### config.mk
export PLATFORM = asap7
export DESIGN_NAME = count_event_logger
export DESIGN_NICKNAME = d
export VERILOG_FILES = /design/src/rtl/count_pkg.sv /design/src/rtl/count_event_logger_sync_fifo.sv /design/src/rtl/count_event_logger.sv
export SDC_FILE = /design/constraint.sdc
export NUM_CORES = 1
export LEC_CHECK = 0
export ABC_AREA = 1
export BUFFER_PORTS_ARGS = -buffer_cell BUFx2_ASAP7_75t_R
export CAP_MARGIN = 40
export CELL_PAD_IN_SITES_DETAIL_PLACEMENT = 2
export CELL_PAD_IN_SITES_GLOBAL_PLACEMENT = 2
export CORE_ASPECT_RATIO = 0.75
export CORE_MARGIN = 1.2
export CORE_UTILIZATION = 38
export CORNER = TC
export DETAILED_ROUTE_END_ITERATION = 12
export GPL_ROUTABILITY_DRIVEN = 0
export PLACE_DENSITY = 0.87
export SYNTH_ARGS = -nofsm -noshare
export SYNTH_HDL_FRONTEND = slang
export SYNTH_SLANG_ARGS = --single-unit
### constraint.sdc
# times in ps, capacitances in fF
create_clock -name clock_i -period 450 [get_ports clock_i]
set_input_delay 67.5 -clock clock_i [delete_from_list [all_inputs] [get_ports clock_i]]
set_output_delay 67.5 -clock clock_i [all_outputs]
set_load 2 [all_outputs]
### src/rtl/count_pkg.sv
// Shared types and constants for the count event logger: the count type,
// the record layout and the wrap-detection helper.
package count_pkg;

    localparam int TS_WIDTH_DEF = 16;
    localparam int DEPTH_DEF    = 4;

    typedef logic [7:0] count_t;

    localparam count_t COUNT_MAX = 8'hFF;

    typedef struct packed {
        count_t                  count;
        logic [TS_WIDTH_DEF-1:0] ts;
        logic                    wrap;
    } count_event_t;

    // A wrap is only the single step from the top value back to zero.
    function automatic logic is_wrap(input count_t prev, input count_t cur);
        return (prev == COUNT_MAX) && (cur == count_t'(0));
    endfunction

endpackage

### src/rtl/count_event_logger_sync_fifo.sv
// First-word-fall-through FIFO with pointer-difference level. The head word is
// read straight from storage and is forced to zero while empty.
module sync_fifo #(
    parameter  int WIDTH = 8,
    parameter  int DEPTH = 4,
    localparam int AW    = $clog2(DEPTH)
) (
    input  logic             clock_i,
    input  logic             reset_ni,
    input  logic             clear_i,
    input  logic             push_i,
    input  logic             pop_i,
    input  logic [WIDTH-1:0] data_i,
    output logic [WIDTH-1:0] data_o,
    output logic             full_o,
    output logic             empty_o,
    output logic [AW:0]      level_o
);

    logic [WIDTH-1:0] mem_q [DEPTH];
    logic [AW:0]      wr_q, wr_d;
    logic [AW:0]      rd_q, rd_d;
    logic             do_push;
    logic             do_pop;

    assign level_o = wr_q - rd_q;
    assign empty_o = (wr_q == rd_q);
    assign full_o  = (level_o == (AW+1)'(DEPTH));

    // A push into a full FIFO is still accepted when the head leaves this cycle.
    assign do_pop  = pop_i && !empty_o;
    assign do_push = push_i && (!full_o || do_pop);

    assign data_o = empty_o ? '0 : mem_q[rd_q[AW-1:0]];

    always_comb begin
        wr_d = wr_q;
        rd_d = rd_q;
        if (clear_i) begin
            wr_d = '0;
            rd_d = '0;
        end else begin
            if (do_push) wr_d = wr_q + (AW+1)'(1);
            if (do_pop)  rd_d = rd_q + (AW+1)'(1);
        end
    end

    always_ff @(posedge clock_i or negedge reset_ni) begin
        if (!reset_ni) begin
            wr_q <= '0;
            rd_q <= '0;
        end else begin
            wr_q <= wr_d;
            rd_q <= rd_d;
        end
    end

    always_ff @(posedge clock_i) begin
        if (do_push && !clear_i) mem_q[wr_q[AW-1:0]] <= data_i;
    end

endmodule

### src/rtl/count_event_logger.sv
// Watches the counter stage's count, timestamps each change and queues
// {count, ts, wrap} records for a valid/ready consumer; drops raise overflow.
module count_event_logger
    import count_pkg::*;
#(
    parameter  int DEPTH    = DEPTH_DEF,
    parameter  int TS_WIDTH = TS_WIDTH_DEF,
    localparam int LW       = $clog2(DEPTH) + 1
) (
    input  logic                clock_i,
    input  logic                reset_ni,
    input  logic [7:0]          count_i,
    input  logic                clear_i,
    output logic                event_valid_o,
    input  logic                event_ready_i,
    output logic [7:0]          event_count_o,
    output logic [TS_WIDTH-1:0] event_ts_o,
    output logic                event_wrap_o,
    output logic                overflow_o,
    output logic [LW-1:0]       level_o
);

    localparam int REC_W = $bits(count_t) + TS_WIDTH + 1;

    count_t              prev_q, prev_d;
    logic [TS_WIDTH-1:0] ts_q, ts_d;
    logic                overflow_q, overflow_d;
    logic                change;
    logic                wrap;
    logic                push;
    logic                pop;
    logic                full;
    logic                empty;
    logic [REC_W-1:0]    rec_in;
    logic [REC_W-1:0]    rec_out;

    assign change = (count_i != prev_q);
    assign wrap   = is_wrap(prev_q, count_i);
    assign push   = change && !clear_i;
    assign pop    = event_valid_o && event_ready_i;
    assign rec_in = {count_i, ts_q, wrap};

    always_comb begin
        prev_d     = count_i;
        ts_d       = clear_i ? '0 : ts_q + 1'b1;
        overflow_d = overflow_q;
        if (clear_i) begin
            overflow_d = 1'b0;
        end else if (push && full && !pop) begin
            overflow_d = 1'b1;
        end
    end

    always_ff @(posedge clock_i or negedge reset_ni) begin
        if (!reset_ni) begin
            prev_q     <= '0;
            ts_q       <= '0;
            overflow_q <= 1'b0;
        end else begin
            prev_q     <= prev_d;
            ts_q       <= ts_d;
            overflow_q <= overflow_d;
        end
    end

    sync_fifo #(
        .WIDTH (REC_W),
        .DEPTH (DEPTH)
    ) u_fifo (
        .clock_i  (clock_i),
        .reset_ni (reset_ni),
        .clear_i  (clear_i),
        .push_i   (push),
        .pop_i    (pop),
        .data_i   (rec_in),
        .data_o   (rec_out),
        .full_o   (full),
        .empty_o  (empty),
        .level_o  (level_o)
    );

    assign event_valid_o = !empty;
    assign overflow_o    = overflow_q;
    assign {event_count_o, event_ts_o, event_wrap_o} = rec_out;

endmodule

* Yosys cells after proc, flatten, opt, wreduce, memory -nomap -nowiden
Memory sizes are Yosys's and may differ from the RTL's. Cells that the tools add are included.
Cells by class: add/sub/neg operators 4, equal/unequal tests 4, multiplexer cells 10, reductions and logical operators 17
Operator list (number):
- $mux 25 | 1
- $add 16x1->16 const B | 1
- $mux 16 | 1
- $mux 3 | 4
- $eq 8x8->1 const B | 1
- $logic_and 1x1->1 | 8
- $logic_not 8->1 | 1
- $ne 8x8->1 | 1
- $add 3x1->3 const B | 2
- $reduce_bool 2->1 | 3
- $logic_not 1->1 | 4
- $mux 1 | 4
- $eq 3x3->1 | 1
- $eq 3x3->1 const B | 1
- $sub 3x3->3 | 1
- $logic_or 1x1->1 | 1
Word-level totals: register bits after elaboration 31, RAM bits 100, bits of input ports 12, output and inout port bits 30, word-level logic and storage cells 41, memories 1
Memories:
- u_fifo.mem_q | depth 4, width 25, read ports 1, clocked after Yosys merged registers in 0, write ports 1, RTL line count_event_logger_sync_fifo.sv:20 | logic [WIDTH-1:0] mem_q [DEPTH];

* Logic depth before layout (Yosys ltp)
Gate-level depths: netlist of the first run.
depth after elaboration 9, depth in mapped cells 15, gate-level depth less buffers 11

* Cells and area by module
A second synthesis of the first run with hierarchy kept.
Unflattened totals: cell total of the unflattened synthesis 890, area, all modules 112.747 um2
By module, submodules not included:
- sync_fifo | instances 1, cells each 749, area each 92.452 um2
- count_event_logger | instances 1, cells each 141, area each 20.295 um2

* Worst setup path before layout of the first run
OpenSTA, ideal clock, no wires.
path kind register to register, start register u_fifo.rd_q[0], end memory u_fifo.mem_q[3][0] (netlist name), setup time 20.7 ps, arrival time 426.1 ps, required time 429.3 ps, slack 3.2 ps, stages on the path, launching flop included 16, clock period less this slack 446.8 ps, cells stage by stage DFFASRHQNx1 -> BUFx2 -> INVx1 -> BUFx2 -> NAND2x1 -> FAx1 -> INVx1 -> NOR2x1 -> INVx1 -> AOI21x1 -> NAND2x1 -> NAND2x1 -> BUFx2 -> BUFx2 -> OAI21x1 -> NAND2x1
On the way: cells in the longest elaborated chain, start to end 9, elaborated cells on any way between the ends 12, classes of those cells add/sub: 1; eq/ne: 2; mux: 2; reduce/logical: 7
RTL lines:
- from (decl) | RTL line count_event_logger_sync_fifo.sv:22 | logic [AW:0] rd_q, rd_d;
- from (signal assigned) | RTL line count_event_logger_sync_fifo.sv:54 | rd_q <= rd_d;
- parallel branches: the longest is 4 deep, another holds $sub 3x3->3
- $logic_or 1x1->1 * | RTL line count_event_logger_sync_fifo.sv:32 | assign do_push = push_i && (!full_o || do_pop);
- $logic_and 1x1->1 * | RTL line count_event_logger_sync_fifo.sv:32
- $logic_and 1x1->1 * | RTL line count_event_logger_sync_fifo.sv:59 | if (do_push && !clear_i) mem_q[wr_q[AW-1:0]] <= data_i;
- $mux 1 * | RTL line count_event_logger_sync_fifo.sv:59
- $mux 1 (not written as such) * | RTL line count_event_logger_sync_fifo.sv:59
- to (decl) | RTL line count_event_logger_sync_fifo.sv:20
Every way passes the cells marked *.

* Final worst setup path of the first run
start register u_fifo.rd_q[0], end output port event_ts_o[10]
On the way: cells in the longest elaborated chain, start to end 2, elaborated cells on any way between the ends 3, classes of those cells eq/ne: 1; mux: 1; memory: 1
RTL lines:
- $mem_v2 4x25 or $eq 3x3->1 (tied branches)
- $mux 25 * | RTL line count_event_logger_sync_fifo.sv:34 | assign data_o = empty_o ? '0 : mem_q[rd_q[AW-1:0]];
- to (decl) | RTL line count_event_logger.sv:17 | output logic [TS_WIDTH-1:0] event_ts_o,
Mark *: on every way between the ends. The rest lies on a longest branch, timed or not.

==> metrics.yaml, run 1 <==
fmax_mhz: 2307
finalCriticalPeriod_ps: 433.5
crit_required_ps: 383
path_max_fanout: 27
post-route-period-util_pct: 96.33
syn_to_final_growth_pct: 8.433
fp-row-count: 55
vias: 7796
setup_viol: 0
firstDrtPassIters: 3
cts_buffer_depth: 2
dieArea_um2: 392.7
path_clk_slew_ps: 16
slowest_delay_ps: 68
die_w_um: 22.49
dp_slack_ps: 66.21
synth_cell_types: 28
nets: 942
ant_nets: 0
synth.cell_area_um2: 115.0
fin_setup_tns_ps: 0
status: "finished, final reports clean"
hold_path_class: "input port to async pin"
grt_pass1_vias: 7594
core_um2: 297.5
start_kind: "flop"
worst_pin_slew_ps: 196.5
cts_inserted_buffers: 17
cts.sinks: 131
grt.total_usage_pct: 8.383
cp_slowest_cell: "DFFASRHQNx1"
antenna_cells: 0
numPortBuffers: 41
hold_viol: 0
drv_cap: 0
dieHeight_um: 17.46
wl_per_cell_um: 2.537
grt_pass1_wl_um: 4128
fillers: 1768
drc: 0
avgSynthCellArea_um2: 0.1319
syn_inst: 872
root_buffer: "BUFx4"
seq_area_frac_synth_pct: 35.58
grt_overflow: 0
arrival_ps: 366
synth-seq-cells: 131
yosys_warnings: 1
finalClockSkew_ps: 9.647
vdd_drop_max_v: 0.006489
power_density_mw_per_mm2: 13080
insertion_delay_ps: 88
grt_max_degree: 56
maxSlewViolCount: 0
p_leak_nw: 97.38
hpwlAfterDp_um: 1677
slew_headroom_pct: 38.60
worst-setup-path-type: "flop to output pin"
timing.final.ws_setup_ps: 16.49
initial_core_util_pct: 38.65
rsz0062_at_grt: "no"
htree_num_levels: 4
io_pins: 42
drive_above_1_share_pct: 22.72
worstPathCellList: "INVx1, BUFx5, NOR2x1, BUFx3, AO22x1, OA21x2, BUFx2"
drtIter0Drc: 121
endpoint_kind: "output pin"
drt-vias-per-instance: 7.411
cts_tree: "done"
wl_um: 2669
==> registers in the layout, summed over array words and instances, names as in the netlist <==
| signal | flops |
|---|---|
| overflow_o | 1 |
| prev_q | 8 |
| ts_q | 16 |
| u_fifo.mem_q | 100 |
| u_fifo.rd_q | 3 |
| u_fifo.wr_q | 3 |
==> synthesized netlist by cell type <==
cell | count | share of area, %
INVx1 | 135 | 5.1
NAND2x1 | 125 | 9.5
OAI21x1 | 106 | 11
DFFHQNx1 | 100 | 25
NAND3x1 | 100 | 14
OA21x2 | 76 | 6.7
BUFx2 | 56 | 3.6
NOR2x1 | 36 | 2.7
DFFASRHQNx1 | 31 | 10
AO22x1 | 25 | 2.9
AND3x1 | 13 | 0.99
XNOR2x2 | 12 | 1.7
AO21x1 | 11 | 0.84
AOI21x1 | 9 | 0.91
XOR2x2 | 8 | 1.1
AND2x2 | 7 | 0.53
BUFx12f | 7 | 1.6
OR3x1 | 3 | 0.23
AND4x1 | 2 | 0.18
NOR2x2 | 2 | 0.25
AND5x1 | 1 | 0.10
AOI211x1 | 1 | 0.15
BUFx10 | 1 | 0.18
BUFx3 | 1 | 0.076
FAx1 | 1 | 0.18
INVx2 | 1 | 0.051
OR4x1 | 1 | 0.089
TIEHIx1 | 1 | 0.038
==> timing repair <==
item,CTS,global route
setup endpoints to repair,0,25
hold buffers,6,2
setup buffers,0,0
endpoints found under the hold margin,6,2
gates resized for setup,0,4
==> where the power goes <==
part / internal, W / switching (W)
Combinational: 0.000293 / 0.000527
Sequential: 0.000437 / 0.0000247
Clock: 0.000196 / 0.000153
Total: 0.000926 / 0.000705
==> cells by family after synthesis <==
group | share of synthesized area (%)
flops | 35.58
xor+xnor | 2.790
other cells | 0.03804
simple gates | 28.57
buf+inv | 10.59
compound gates | 22.25
fa+ha+maj | 0.1775
==> final cells by class <==
type	instances	area, um2	area share (%)
Clock buffer	21	4.053	3.251
Clock inverter	11	0.9185	0.7368
Inverter	136	6.007	4.818
Multi-Input combinational cell	539	61.85	49.61
Sequential cell	131	40.91	32.81
Tap cell	110	3.208	2.573
Tie cell	31	1.356	1.088
Timing Repair Buffer	73	6.371	5.110
==> per-layer routing <==
metal	global-route usage [%]	part of all wire [%]	wire (um)
M2	20.64	44	1183
M3	16.93	49	1301
M4	1.617	5.5	146
M5	1.380	1.4	38
M6	0	0	0
M7	0	0	0
==> through the flow <==
stage          hold slack, ps  cells  instance area (um2)  util, %  total power, W
2_1_floorplan           46.34    902                116.3        -        0.001150
3_3_place_gp            59.29   1012                119.1    40.02        0.001280
3_5_place_dp            59.41   1012                119.1    40.02        0.001291
4_1_cts                 2.658   1050                124.5    41.84        0.001638
5_1_grt                 5.626   1052                124.7    41.91        0.001686
6_report                5.988   1052                124.7    41.91        0.001631
==> critical path, delay by kind of cell (launching register included) <==
| family | cells | cell delay, ps |
|---|---|---|
| buf+inv | 4 | 120 |
| flops | 1 | 68 |
| compound gates | 2 | 62 |
| simple gates | 1 | 23 |
==> cell usage in the layout (no fill, tap or decap), types with 18 or more instances in the layout <==
cell / instances
NOR2x1: 36
AO22x1: 25
OA21x2: 76
NAND3x1: 100
OAI21x1: 106
DFFASRHQNx1: 31
INVx1: 132
BUFx3: 18
BUFx10: 21
DFFHQNx1: 100
NAND2x1: 125
TIEHIx1: 31
BUFx2: 50
==> final timing paths <==
path | startpoint | endpoint | slack [ps] | cells past startpoint
max | u_fifo.rd_q[0]$_DFFE_PN0P_ | event_ts_o[10] | 16 | 7
max reg2reg | u_fifo.rd_q[0]$_DFFE_PN0P_ | u_fifo.mem_q[3][7]$_DFFE_PP_ | 58 | 11
min | reset_ni | ts_q[12]$_DFF_PN0_ | 6 | 1
max in group asynchronous | reset_ni | prev_q[6]$_DFF_PN0_ | 402 | 1
min in group clock_i | count_i[2] | prev_q[2]$_DFF_PN0_ | 14 | 2
min reg2reg | overflow_o$_DFFE_PN0P_ | overflow_o$_DFFE_PN0P_ | 59 | 1
(Power assumes the default switching activity.)
==> run 2, diff against run 1 <==
--- a/config.mk
+++ b/config.mk
@@ -11,7 +11,7 @@
 export CELL_PAD_IN_SITES_DETAIL_PLACEMENT = 2
 export CELL_PAD_IN_SITES_GLOBAL_PLACEMENT = 2
 export CORE_ASPECT_RATIO = 0.75
-export CORE_MARGIN = 1.2
+export CORE_MARGIN = 1
 export CORE_UTILIZATION = 38
 export CORNER = TC
 export DETAILED_ROUTE_END_ITERATION = 12
==> constraint.sdc (replaced) <==
# times in ps, capacitances in fF
create_clock -name clock_i -period 370 [get_ports clock_i]
set_input_delay 55.5 -clock clock_i [delete_from_list [all_inputs] [get_ports clock_i]]
set_output_delay 55.5 -clock clock_i [all_outputs]
set_load 2 [all_outputs]
==> run 2 against run 1 <==
Compared with the run above: the run now ends with negative setup slack unresolved; global-route usage grew 1.6 points; first-iteration DRC count grew 13%; die area shrank 4.0%; largest cell class unchanged.
==> metrics.yaml, run 2 (synthesized netlist as in run 1, its figures left out) <==
worst-setup-path-type: "flop to flop"
dieArea_um2: 376.9
numPortBuffers: 41
firstDrtPassIters: 4
insertion_delay_ps: 89
io_pins: 42
die_w_um: 22.09
fmax_mhz: 2399
hold_slack_ps: 3.311
vdd_drop_max_v: 0.005405
status: "complete, but fails checks"
cts_buffer_depth: 2
finalCriticalPeriod_ps: 416.9
hold_path_depth: 2
post-route-period-util_pct: 112.7
hold_end: "prev_q[2]$_DFF_PN0_"
cp_slowest_cell: "DFFASRHQNx1"
start_kind: "flop"
dieHeight_um: 17.06
antenna_cells: 0
p_leak_nw: 124.1
hold_path_class: "input port to flop"
arrival_ps: 487
htree_num_levels: 4
m4_wirelength_um: 270
hpwlAfterDp_um: 1775
rsz0062_at_grt: "yes"
root_buffer: "BUFx4"
drtIter0Drc: 137
endpoint_kind: "flop"
maxSlewViolCount: 0
initial_core_util_pct: 38.65
crit_required_ps: 440
violations: "negative setup slack"
place_area_um2: 121.0
syn_to_final_growth_pct: 22.51
worstPathCellList: "BUFx3, INVx6, NAND2x2, FAx1, INVx1, NOR2x1, INVx2, BUFx3, AOI21x1, NAND2x1, NAND2x2, BUFx6f, BUFx12f, BUFx12f, OAI21x1, NAND2x1"
r2r_cells: 16
power_density_mw_per_mm2: 17190
vias: 8674
grt_pass1_wl_um: 4549
rrSetupSlack_ps: -47
final_area_um2: 140.9
setup_viol: 131
fp-row-count: 55
grt.total_usage_pct: 9.997
cts_inserted_buffers: 17
dpl.cell_count: 1031
path_max_fanout: 8
slowest_delay_ps: 75
hold_viol: 0
path_clk_slew_ps: 17
ant_nets: 0
drv_cap: 0
min_from: "count_i[2]"
final_cell_count_no_fill: 1123
fin_setup_tns_ps: -4470
core_um2: 297.5
worst_pin_slew_ps: 175.1
drc: 0
finalClockSkew_ps: 7.642
wl_um: 3497
dp_slack_ps: -4.100
worst_r2r_endpoint: "u_fifo.mem_q[2][5]$_DFFE_PP_"
wl_per_cell_um: 3.114
cts.sinks: 131
grt_max_degree: 32
slew_headroom_pct: 45.29
drive_above_1_share_pct: 31.19
drt-vias-per-instance: 7.724
nets: 1013
timing.final.ws_setup_ps: -46.90
drt-m2-wl_um: 1359
mostFrequentLayoutCells: "INVx1 (130), NAND2x1 (121), OAI21x1 (106)"
m3WireLength_um: 1788
cts_tree: "done"
timing.rr.start: "u_fifo.rd_q[0]$_DFFE_PN0P_"
grt_overflow: 0
grt_pass1_vias: 8046
largest_reg_flops: 100
layout.cells.most_common: "INVx1"
## run 2: cell count changes in the layout (fill, tap and decap cells not counted), moves of 12 or more
| cell | previous run | this run |
|---|---|---|
| NAND3x2 | 0 | 12 |
| NAND3x1 | 100 | 88 |
| BUFx3 | 18 | 43 |
| BUFx6f | 1 | 47 |
| BUFx12f | 0 | 20 |
| BUFx2 | 50 | 28 |
## run 2: routing by layer
| metal | vias to the layer above | part of all wire (%) | GRT usage, % |
|---|---|---|---|
| M2 | 5135 | 39 | 22.60 |
| M3 | 445 | 51 | 21.52 |
| M4 | 76 | 7.7 | 2.359 |
| M7 | - | 0 | 0 |
| M5 | 0 | 2.3 | 1.802 |
| M1 | 3018 | - | - |
| M6 | 0 | 0 | 0 |
## run 2: power breakdown
group / internal [W] / switching (W) / leakage, nW
registers: 0.000531 / 0.0000310 / 27.1
logic: 0.000565 / 0.000760 / 87.5
clock network: 0.000337 / 0.000196 / 9.42
total: 0.00143 / 0.000987 / 124
## run 2: stage by stage
stage / util (%) / total power, W
detailed placement: 40.66 / 0.001593
finish: 47.35 / 0.002421
global route: 47.35 / 0.002480
floorplan: - / 0.001427
CTS: 45.08 / 0.002273
global placement: 40.66 / 0.001578
## run 2: final cells by class
cell class                 count  area, um2
timing repair buffer         144      19.03
clock buffer                  26      5.788
sequential                   131      40.91
inverter                     136      6.094
clock inverter                 6     0.5395
fill                        1730      156.6
tap                          110      3.208
tie                           31      1.356
multi-input combinational    539      63.93
## run 2: critical path, delay by kind of cell, from the launching register on
| kind | cells | cell delay, ps |
|---|---|---|
| fa+ha+maj | 1 | 32 |
| compound gates | 2 | 25 |
| flops | 1 | 75 |
| buf+inv | 8 | 170 |
| simple gates | 5 | 86 |
## run 2: how the worst max path moves through the flow
| stage | from | to | cells past startpoint |
|---|---|---|---|
| after floorplan | u_fifo.rd_q[0]$_DFFE_PN0P_ | u_fifo.mem_q[3][0]$_DFFE_PP_ | 15 |
| after global placement | u_fifo.rd_q[0]$_DFFE_PN0P_ | u_fifo.mem_q[3][4]$_DFFE_PP_ | 9 |
| after detailed placement | u_fifo.rd_q[0]$_DFFE_PN0P_ | u_fifo.mem_q[3][3]$_DFFE_PP_ | 9 |
| after CTS | u_fifo.rd_q[0]$_DFFE_PN0P_ | event_ts_o[4] | 7 |
| after global routing | u_fifo.rd_q[0]$_DFFE_PN0P_ | u_fifo.mem_q[0][5]$_DFFE_PP_ | 16 |
| final | u_fifo.rd_q[0]$_DFFE_PN0P_ | u_fifo.mem_q[2][5]$_DFFE_PP_ | 16 |
## run 2: timing repair
item | CTS | global route
hold buffers | 9 | 4
resized for setup | 101 | 77
setup endpoints to repair | 114 | 131
hold endpoints to repair | 39 | 4
gates cloned | 11 | 10
pin swaps | 13 | 40
setup buffers | 15 | 13
==> run 3, diff against run 2 <==
--- a/config.mk
+++ b/config.mk
@@ -16,6 +16,7 @@
 export CORNER = TC
 export DETAILED_ROUTE_END_ITERATION = 12
 export GPL_ROUTABILITY_DRIVEN = 0
+export HOLD_SLACK_MARGIN = 10.0
 export PLACE_DENSITY = 0.87
 export SYNTH_ARGS = -nofsm -noshare
 export SYNTH_HDL_FRONTEND = slang
==> run 3 against run 2 <==
Compared with the run above: the flow still finishes with violations (negative setup slack); maximum frequency increased by 1.2%; count of clock-buffer cells in the layout is the same; sequential share of layout area is 0.83 points higher; worst setup slack better by 4.8 ps; global-route usage about the same; flip-flop and latch count did not move; total power is 3.1% lower; critical endpoint is now u_fifo.mem_q[1][22]$_DFFE_PP_; largest power group unchanged; highest routed layer unchanged.
==> metrics.yaml, run 3 (synthesized netlist as in run 1, its figures left out) <==
status: "complete, but fails checks"
violations: "negative setup slack"
hold_slack_ps: 15.82
fp-row-count: 55
endpoint_kind: "flop"
maxSlewViolCount: 0
antenna_cells: 0
grt_pass1_wl_um: 4560
slowest_delay_ps: 75
cts_buffer_depth: 2
setup_viol: 131
fin_setup_tns_ps: -4317
drive_above_1_share_pct: 29.59
drv_cap: 0
hpwlAfterDp_um: 1775
nets: 1007
finalClockSkew_ps: 8.180
cts_tree: "done"
timing.rr.start: "u_fifo.rd_q[0]$_DFFE_PN0P_"
path_max_fanout: 10
worst_r2r_endpoint: "u_fifo.mem_q[1][22]$_DFFE_PP_"
insertion_delay_ps: 89
wl_um: 3251
hold_viol: 0
cts_inserted_buffers: 17
p_int_w: 0.001397
path_clk_slew_ps: 20
mostFrequentLayoutCells: "INVx1 (130), NAND2x1 (121), OAI21x1 (106)"
p_leak_nw: 119.2
crit_buf_inv: 7
firstDrtPassIters: 4
fmax_mhz: 2427
initial_core_util_pct: 38.65
grt_overflow: 0
start_kind: "flop"
dieArea_um2: 376.9
total_power_w: 0.002346
path_delay_family: "buffers and inverters"
rrSetupSlack_ps: -42
root_buffer: "BUFx4"
cts.sinks: 131
drt-vias-per-instance: 7.466
timing.final.ws_setup_ps: -42.09
htree_num_levels: 4
worst_pin_slew_ps: 172.7
core_um2: 297.5
power_density_mw_per_mm2: 17130
power_switching_w: 0.0009488
swShare_pct: 40.45
seq_power_share_pct: 23.9
rsz0062_at_grt: "yes"
r2r_cells: 15
p_clk_share_pct: 22.7
largest_reg_flops: 100
drc: 0
ant_nets: 0
hold_path_class: "input port to async pin"
worstPathCellList: "BUFx3, INVx6, NAND2x2, FAx1, INVx1, NOR2x1, INVx2, BUFx3, AOI21x1, NAND2x1, NAND2x2, BUFx6f, BUFx12f, OAI21x1, NAND2x1"
io_pins: 42
wl_per_cell_um: 2.910
dp_slack_ps: -4.100
numPortBuffers: 41
slew_headroom_pct: 46.03
vias: 8340
dieHeight_um: 17.06
layout.cells.most_common: "INVx1"
die_w_um: 22.09
post-route-util_pct: 46.02
grt_max_degree: 28
grt_pass1_vias: 8101
pwr-share-comb_pct: 53.4
cp_slowest_cell: "DFFASRHQNx1"
fillers: 1777
worst-setup-path-type: "flop to flop"
syn_to_final_growth_pct: 19.08
finalCriticalPeriod_ps: 412.1
post-route-period-util_pct: 111.4
arrival_ps: 483
vdd_drop_max_v: 0.005194
crit_required_ps: 441
drtIter0Drc: 111
grt.total_usage_pct: 10.02
[run 3: changes by cell type in the layout (fill, tap and decap cells not counted)]
| cell | change |
|---|---|
| BUFx3 | +1 |
| BUFx16f | -1 |
| NAND3x2 | -12 |
| BUFx2 | +6 |
| BUFx12f | -7 |
| BUFx6f | -5 |
| NAND3x1 | +12 |
[run 3: layout make-up]
| class | instances | area, um2 | share of cell area (%) |
|---|---|---|---|
| Clock buffer | 26 | 5.788 | 4.227 |
| Clock inverter | 6 | 0.5395 | 0.3940 |
| Inverter | 136 | 6.094 | 4.451 |
| Multi-Input combinational cell | 539 | 62.36 | 45.54 |
| Sequential cell | 131 | 40.91 | 29.88 |
| Tap cell | 110 | 3.208 | 2.343 |
| Tie cell | 31 | 1.356 | 0.9903 |
| Timing Repair Buffer | 138 | 16.66 | 12.17 |
[run 3: per-layer routing]
metal / vias to the layer above / routed length [um] / global-route usage, % / part of all wire, %
M7: - / 0 / 0 / 0
M6: 0 / 0 / 0 / 0
M5: 0 / 63 / 1.769 / 1.9
M4: 62 / 248 / 2.235 / 7.6
M3: 396 / 1660 / 21.69 / 51
M2: 4867 / 1278 / 22.68 / 39
M1: 3015 / - / - / -
[run 3: stage by stage]
step | cell area, um2 | instances
6_report | 136.9 | 1117
5_1_grt | 136.9 | 1117
4_1_cts | 134.9 | 1108
3_5_place_dp | 121.0 | 1031
3_3_place_gp | 121.0 | 1031
2_1_floorplan | 118.5 | 902
[run 3: worst reg2reg max path, delay by kind of cell (launching register included)]
kind / cells / stage delay (ps)
buf+inv: 7 / 154
simple gates: 5 / 102
flops: 1 / 75
fa+ha+maj: 1 / 32
compound gates: 2 / 31
[run 3: worst max path at each step]
| stage | cells after the start | start | endpoint |
|---|---|---|---|
| after floorplan | 15 | u_fifo.rd_q[0]$_DFFE_PN0P_ | u_fifo.mem_q[3][0]$_DFFE_PP_ |
| after global placement | 9 | u_fifo.rd_q[0]$_DFFE_PN0P_ | u_fifo.mem_q[3][4]$_DFFE_PP_ |
| after detailed placement | 9 | u_fifo.rd_q[0]$_DFFE_PN0P_ | u_fifo.mem_q[3][3]$_DFFE_PP_ |
| after CTS | 7 | u_fifo.rd_q[0]$_DFFE_PN0P_ | event_ts_o[4] |
| after global routing | 15 | u_fifo.rd_q[0]$_DFFE_PN0P_ | u_fifo.mem_q[1][5]$_DFFE_PP_ |
| final | 15 | u_fifo.rd_q[0]$_DFFE_PN0P_ | u_fifo.mem_q[1][22]$_DFFE_PP_ |
[run 3: power groups by stage]
stage	clock network, W	registers [W]	logic (W)
detailed placement	0	0.000574	0.00102
global placement	0	0.000572	0.00101
global route	0.000547	0.000564	0.00129
CTS	0.000528	0.000560	0.00119
finish	0.000532	0.000561	0.00125
floorplan	0	0.000570	0.000857
[run 3: timing repair]
action	4_1_cts	5_1_grt
endpoints found under the hold margin	44	0
hold buffers	19	0
gates cloned	11	4
gates resized for setup	101	38
pin swaps	13	26
setup endpoints to repair	114	131
setup buffers	15	6
